$ cat src/rtl/lift_request_unit_if.sv
`default_nettype none
// ============================================================================
// Module   : lift_request_unit_if
// Purpose  : Bundles the lift request stage's button, feedback and request
//            signals into one interface.
// Signals  : btn_raw[9:0]     raw push buttons (master -> slave)
//            pos[3:0]         one-hot current floor (master -> slave)
//            door_open        door-open flag at pos (master -> slave)
//            up_req[3:0]      latched up calls (slave -> master)
//            dn_req[3:0]      latched down calls (slave -> master)
//            stop_req[3:0]    latched car stops (slave -> master)
//            any_req          OR of all requests (slave -> master)
//            press_pulse[9:0] one-cycle accepted-press pulses (slave -> master)
// Modports : master = lift controller / stimulus side, slave = request unit
// Revision : 1.0 - initial release
// ============================================================================
interface lift_request_unit_if;
  logic [9:0] btn_raw;
  logic [3:0] pos;
  logic       door_open;
  logic [3:0] up_req;
  logic [3:0] dn_req;
  logic [3:0] stop_req;
  logic       any_req;
  logic [9:0] press_pulse;

  modport master (
    output btn_raw, pos, door_open,
    input  up_req, dn_req, stop_req, any_req, press_pulse
  );

  modport slave (
    input  btn_raw, pos, door_open,
    output up_req, dn_req, stop_req, any_req, press_pulse
  );
endinterface
`default_nettype wire

$ cat src/rtl/lift_request_unit.sv
`default_nettype none
// ============================================================================
// Module   : lift_request_unit
// Purpose  : Front-end request stage of the four-floor lift controller.
//            Each of the ten raw buttons is synchronised (2 flops),
//            debounced, rising-edge detected and latched as a request bit
//            until the lift serves the floor (door open at a one-hot pos).
// Ports    : clk    - rising-edge clock
//            reset  - asynchronous, active-high
//            bus    - lift_request_unit_if.slave: btn_raw, pos, door_open in;
//                     up_req, dn_req, stop_req, any_req, press_pulse out
// Params   : DEBOUNCE_CYCLES (2..255) - consecutive cycles a synchronised
//            level must differ before the debounced level follows it
// Options  : REQ_CANCEL_EN - when defined, pressing a stop key whose request
//            is already latched cancels that request
// Revision : 1.0 - initial release
// ============================================================================
module lift_request_unit #(
  parameter int DEBOUNCE_CYCLES = 4
) (
  input  wire                        clk,
  input  wire                        reset,
  lift_request_unit_if.slave         bus
);

  localparam int           c_nbtn     = 10;
  localparam logic [7:0]   c_cnt_last = 8'(DEBOUNCE_CYCLES - 1);

  logic [c_nbtn-1:0] w_pulse;

  // --------------------------------------------------------------------------
  // Per-button synchroniser, debouncer and rising-edge detector
  // --------------------------------------------------------------------------
  for (genvar i = 0; i < c_nbtn; i++) begin : g_btn
    logic       r_s1;
    logic       r_s2;
    logic       r_lvl;
    logic       r_lvl_d;
    logic       r_pls;
    logic [7:0] r_cnt;

    always_ff @(posedge clk or posedge reset) begin
      if (reset) begin
        r_s1    <= 1'b0;
        r_s2    <= 1'b0;
        r_lvl   <= 1'b0;
        r_lvl_d <= 1'b0;
        r_pls   <= 1'b0;
        r_cnt   <= 8'd0;
      end else begin
        r_s1 <= bus.btn_raw[i];
        r_s2 <= r_s1;
        // Counter only runs while the synced level disagrees; any agreement
        // (e.g. a short glitch ending) restarts the qualification window.
        if (r_s2 == r_lvl) begin
          r_cnt <= 8'd0;
        end else if (r_cnt == c_cnt_last) begin
          r_lvl <= ~r_lvl;
          r_cnt <= 8'd0;
        end else begin
          r_cnt <= r_cnt + 8'd1;
        end
        r_lvl_d <= r_lvl;
        r_pls   <= r_lvl & ~r_lvl_d;
      end
    end

    assign w_pulse[i] = r_pls;
  end

  // --------------------------------------------------------------------------
  // Request latches
  // --------------------------------------------------------------------------
  logic [3:0] r_up;
  logic [3:0] r_dn;
  logic [3:0] r_stop;
  logic [3:0] w_set_up;
  logic [3:0] w_set_dn;
  logic [3:0] w_set_stop;
  logic [3:0] w_clr;
  logic [3:0] w_up_nxt;
  logic [3:0] w_dn_nxt;
  logic [3:0] w_stop_nxt;
  logic       w_pos_onehot;

  // Hall calls map onto floors: up1..up3 -> floors 1..3, dn2..dn4 -> 2..4.
  assign w_set_up   = {1'b0, w_pulse[2:0]};
  assign w_set_dn   = {w_pulse[5:3], 1'b0};
  assign w_set_stop = w_pulse[9:6];

  // A malformed position (none or several floors) must never clear anything.
  assign w_pos_onehot = (bus.pos != 4'b0000) &&
                        ((bus.pos & (bus.pos - 4'd1)) == 4'b0000);

  always_comb begin
    w_clr      = 4'b0000;
    w_up_nxt   = 4'b0000;
    w_dn_nxt   = 4'b0000;
    w_stop_nxt = 4'b0000;
    if (bus.door_open && w_pos_onehot) begin
      w_clr = bus.pos;
    end
    // Service clear is applied last so it beats a simultaneous set.
    w_up_nxt = (r_up | w_set_up) & ~w_clr;
    w_dn_nxt = (r_dn | w_set_dn) & ~w_clr;
`ifdef REQ_CANCEL_EN
    w_stop_nxt = (r_stop ^ w_set_stop) & ~w_clr;
`else
    w_stop_nxt = (r_stop | w_set_stop) & ~w_clr;
`endif
  end

  always_ff @(posedge clk or posedge reset) begin
    if (reset) begin
      r_up   <= 4'b0000;
      r_dn   <= 4'b0000;
      r_stop <= 4'b0000;
    end else begin
      r_up   <= w_up_nxt;
      r_dn   <= w_dn_nxt;
      r_stop <= w_stop_nxt;
    end
  end

  assign bus.up_req      = r_up;
  assign bus.dn_req      = r_dn;
  assign bus.stop_req    = r_stop;
  assign bus.any_req     = |{r_up, r_dn, r_stop};
  assign bus.press_pulse = w_pulse;

endmodule
`default_nettype wire

$ cat src/flat_wrapper.sv
// flat-port wrapper written by rule: the top's interface ports become plain ports
module lift_request_unit_flat 
#(
  parameter int DEBOUNCE_CYCLES = 4
)
  (clk, reset, bus_btn_raw, bus_pos, bus_door_open, bus_up_req, bus_dn_req, bus_stop_req, bus_any_req, bus_press_pulse);
  lift_request_unit_if bus_i ();
  input  wire clk;
  input  wire reset;
  input wire logic [$bits(bus_i.btn_raw)-1:0] bus_btn_raw;
  input wire logic [$bits(bus_i.pos)-1:0] bus_pos;
  input wire logic [$bits(bus_i.door_open)-1:0] bus_door_open;
  output wire logic [$bits(bus_i.up_req)-1:0] bus_up_req;
  output wire logic [$bits(bus_i.dn_req)-1:0] bus_dn_req;
  output wire logic [$bits(bus_i.stop_req)-1:0] bus_stop_req;
  output wire logic [$bits(bus_i.any_req)-1:0] bus_any_req;
  output wire logic [$bits(bus_i.press_pulse)-1:0] bus_press_pulse;
  assign bus_i.btn_raw = bus_btn_raw;
  assign bus_i.pos = bus_pos;
  assign bus_i.door_open = bus_door_open;
  assign bus_up_req = bus_i.up_req;
  assign bus_dn_req = bus_i.dn_req;
  assign bus_stop_req = bus_i.stop_req;
  assign bus_any_req = bus_i.any_req;
  assign bus_press_pulse = bus_i.press_pulse;
  lift_request_unit #(.DEBOUNCE_CYCLES(DEBOUNCE_CYCLES)) u_core (.clk(clk), .reset(reset), .bus(bus_i));
endmodule
$ cat config.mk
export PLATFORM = ihp-sg13g2
export DESIGN_NAME = lift_request_unit_flat
export DESIGN_NICKNAME = d
export VERILOG_FILES = /design/src/rtl/lift_request_unit_if.sv /design/src/rtl/lift_request_unit.sv /design/src/flat_wrapper.sv
export SDC_FILE = /design/constraint.sdc
export NUM_CORES = 1
export LEC_CHECK = 0
export BUFFER_PORTS_ARGS = -buffer_cell sg13g2_buf_2
export CORE_ASPECT_RATIO = 1.5
export CORE_MARGIN = 17
export CORE_UTILIZATION = 30
export DETAILED_ROUTE_END_ITERATION = 10
export PLACE_DENSITY_LB_ADDON = 0.25
export SKIP_LAST_GASP = 1
export SLEW_MARGIN = 20
export SYNTH_ARGS = -nofsm -noshare
export SYNTH_HDL_FRONTEND = slang
export SYNTH_SLANG_ARGS = --single-unit
export TNS_END_PERCENT = 1
$ cat constraint.sdc
create_clock -name clk -period 3.2 [get_ports clk]
set_clock_uncertainty 0.2 [all_clocks]
set_input_delay 0.16 -clock clk [delete_from_list [all_inputs] [get_ports clk]]
set_output_delay 0.16 -clock clk [all_outputs]
set_load 0.01 [all_outputs]
==> flow_summary.toml <==
[outcome]
outcome = "finished, violations left"
violated_checks = "max-fanout violations"

[grt]
grt_max_degree = 17
grt_first_pass_wirelength_um = 29300
globalRouteTotalUtil = 0.04736
antenna_found_initial = 0
global_route.overflow_total = 0
number_of_global_route_vias_before_repair = 4565

[clock_tree]
ctsHtreeMaxLevel = 5
clk_path_buf_depth = 3
clkSinkCount = 142
cts.clk_slew.worst_paths_ns = 0.02
postCtsSetupRepairBufs = 0
cts_tree = "built"
tritoncts.num_buffers = 49
clk-insertion-delay-late_ns = 0.37
cts_root_buffer_type = "buf_8"

[timing]
timing.final.crit_share = 0.4803
final.setup.tns_ns = 0
slew-limit-headroom = 0.7870
finalWorstSetupSlack_ns = 1.663
finalCriticalPeriod_ns = 1.537
hold_viol = 0
grt_setup_unrepaired = "false"
finalMaxSlewViolations = 0
setup_violations = 0
max_freq_mhz = 650.6
drv_fanout = 1
worst_slew_pin_slew_ns = 0.5341

[setup_path]
cp_class = "input port to flip-flop"
r2r.worst_path.cells = 3
ff2ff_setup_slack_ns = 2.08
timing.critical_path.arrival_ns = 1.56
cp-endpoint = "u_core.bus.dn_req[1]$_DFF_PP0_"
path_max_fanout = 3
startpoint = "bus_pos[1]"
timing.rr.end = "u_core.g_btn[4].r_lvl$_DFFE_PP0P_"
endpoint_kind = "flip-flop"
required_time_reported_for_the_critical_path_endpoint_ns = 3.22
startpoint_type = "input port"
r2r-start = "u_core.g_btn[4].r_cnt[4]$_DFF_PP0_"

[yosys]
sequential_area_share_after_synthesis = 0.6083
netlist-cell-type-count = 29
synth.most_common_cell = "dfrbpq_1"
syn-instance-count = 575
ys_seq_elements = 142
synth.cells.most_frequent = "142 x dfrbpq_1, 69 x nor2_1, 49 x nand2b_1, 31 x inv_1, 26 x nand4_1"
synth_top_cells_by_area = "dfrbpq_1 61%, nor2_1 4.4%, nand2b_1 3.9%, xnor2_1 3.2%, a221oi_1 3.0%"
synth_largest_type_area_fraction = 0.6083
synthesis.nets = 592
synthesis.area_um2 = 11440
netlist.top_cell.by_area = "dfrbpq_1"
synth-main-ff-cell = "dfrbpq_1"
syn_avg_cell_area_um2 = 19.89
yosysWarningCount = 1

[pwr]
power_density_nw_per_um2 = 425.6
max-vdd-ir-drop_mv = 2.964
p_leak_nw = 1569

[detailed_routing]
metal4_length_um = 393
drt-pass1-iter-count = 4
ant_nets = 0
uppermost_metal_layer_occupied_by_signal_nets = "Metal4"
wl_um = 17710
via_count = 4455
post_drt_via_cell_ratio = 6.438
wl_metal2_um = 10510
routed_wire_length_on_metal3_um = 6804
detail_route.wl_per_cell_um = 25.59
detailed_route_iter0_violations = 214
remaining_drcs = 0

[cells_and_area]
synthToLayoutAreaGrowth_pct = 18.64
n_antenna_cell = 0
num-nets-final = 697
drive_above_1_share = 0.1286

[placed_design]
dp_worst_setup_slack_ns = 1.614
detailed_place_hpwl_um = 12750
port_buffers = 39
gp_routability_congestion = 0.4538

[die]
floorplan.die_area_um2 = 52830
number_of_well_taps = 0
design.core.area_um2 = 37240
number_of_rows_created_at_floorplan = 62
die_h_um = 273.1
design.portCount = 40
die_width_um = 193.4
effective_utilization_at_floorplan = 0.3071

[job]
cap_viol_max_count = 0

[worst_hold_path]
min-delay-path-class = "flip-flop to flip-flop"
## repair_timing
item,CTS,global route
gates resized for setup,0,0
endpoints found under the hold margin,29,0
hold buffers,25,0
## how the worst min path moves through the flow
| stage | from | cells past startpoint | end |
|---|---|---|---|
| 5_1_grt | u_core.g_btn[6].r_s1$_DFF_PP0_ | 0 | u_core.g_btn[6].r_s2$_DFF_PP0_ |
| 3_5_place_dp | u_core.g_btn[1].r_s1$_DFF_PP0_ | 0 | u_core.g_btn[1].r_s2$_DFF_PP0_ |
| 6_report | u_core.g_btn[6].r_s1$_DFF_PP0_ | 0 | u_core.g_btn[6].r_s2$_DFF_PP0_ |
| 4_1_cts | u_core.g_btn[6].r_s1$_DFF_PP0_ | 0 | u_core.g_btn[6].r_s2$_DFF_PP0_ |
| 2_1_floorplan | u_core.g_btn[0].r_s1$_DFF_PP0_ | 0 | u_core.g_btn[0].r_s2$_DFF_PP0_ |
| 3_3_place_gp | u_core.g_btn[8].r_s1$_DFF_PP0_ | 0 | u_core.g_btn[8].r_s2$_DFF_PP0_ |
## flip-flops by register name, indices dropped and copies added, names as in the netlist
register	flops
u_core.bus.dn_req	4
u_core.bus.stop_req	4
u_core.bus.up_req	4
u_core.g_btn.r_s1	10
u_core.g_btn.r_lvl	10
u_core.g_btn.r_lvl_d	10
u_core.g_btn.r_cnt	80
u_core.g_btn.r_pls	10
u_core.g_btn.r_s2	10
## report_power, final
group | switching [W] | internal [W]
Sequential | 0.000224 | 0.00286
Combinational | 0.000290 | 0.000278
Clock | 0.000624 | 0.00149
Total | 0.00114 | 0.00464
## cell families (layout without fill, tap and decap cells)
group / Yosys count / after routing / synth area share
xor gates and xnor gates: 43 / 43 / 0.05458
muxes: 13 / 13 / 0.02063
and+or+nand+nor: 273 / 273 / 0.2247
DFF: 142 / 142 / 0.6083
AOI/OAI and AO/OA: 41 / 41 / 0.04474
buffers and inverters: 63 / 180 / 0.04712
## cell usage in the layout, fill, tap and decap left out, types with 8 or more instances in the layout
master / n
mux2_1: 13
and4_1: 10
a221oi_1: 24
dlygate4sd3_1: 25
buf_1: 22
nor4_1: 11
xnor2_1: 25
nand2b_1: 49
buf_16: 16
nor3_1: 10
nor2_1: 69
buf_8: 33
inv_1: 45
xor2_1: 18
nand4_1: 26
nor2b_1: 12
buf_2: 39
and2_1: 18
dfrbpq_1: 142
nand3b_1: 8
o21ai_1: 12
or4_1: 10
nand2_1: 13
nand3_1: 24
## metrics by stage
step           hold slack [ns]  std cells  utilization  total power [W]  instance area (um^2)
5_1_grt               0.003036        692       0.3644         0.006015                 13570
2_1_floorplan         -0.01642        575            -         0.003532                 11440
6_report             0.0008626        692       0.3644         0.005775                 13570
3_3_place_gp          -0.01527        604       0.3110         0.003650                 11580
3_5_place_dp          -0.01578        604       0.3110         0.003667                 11580
4_1_cts              0.0006887        692       0.3644         0.005822                 13570
## layer usage
layer	GRT usage	up-vias
Metal1	-	2331
Metal2	0.1307	2042
Metal3	0.06520	82
Metal4	0.0002490	0
Metal5	0	-
## critical path, stage by stage
cell and delay, ns:
dlygate4sd3_1 0.35, buf_2 0.08, nand2_1 0.04, dlygate4sd3_1 0.39, nor4_1 0.42, nor2_1 0.13
## cell type report
class,count,area [um^2]
Fill cell,2308,23670
Inverter,31,168.7
Sequential cell,142,6956
Clock inverter,14,76.20
Timing Repair Buffer,86,921.7
Clock buffer,49,1504
Multi-Input combinational cell,370,3941
Note: power is estimated with default switching activity, not from simulation.
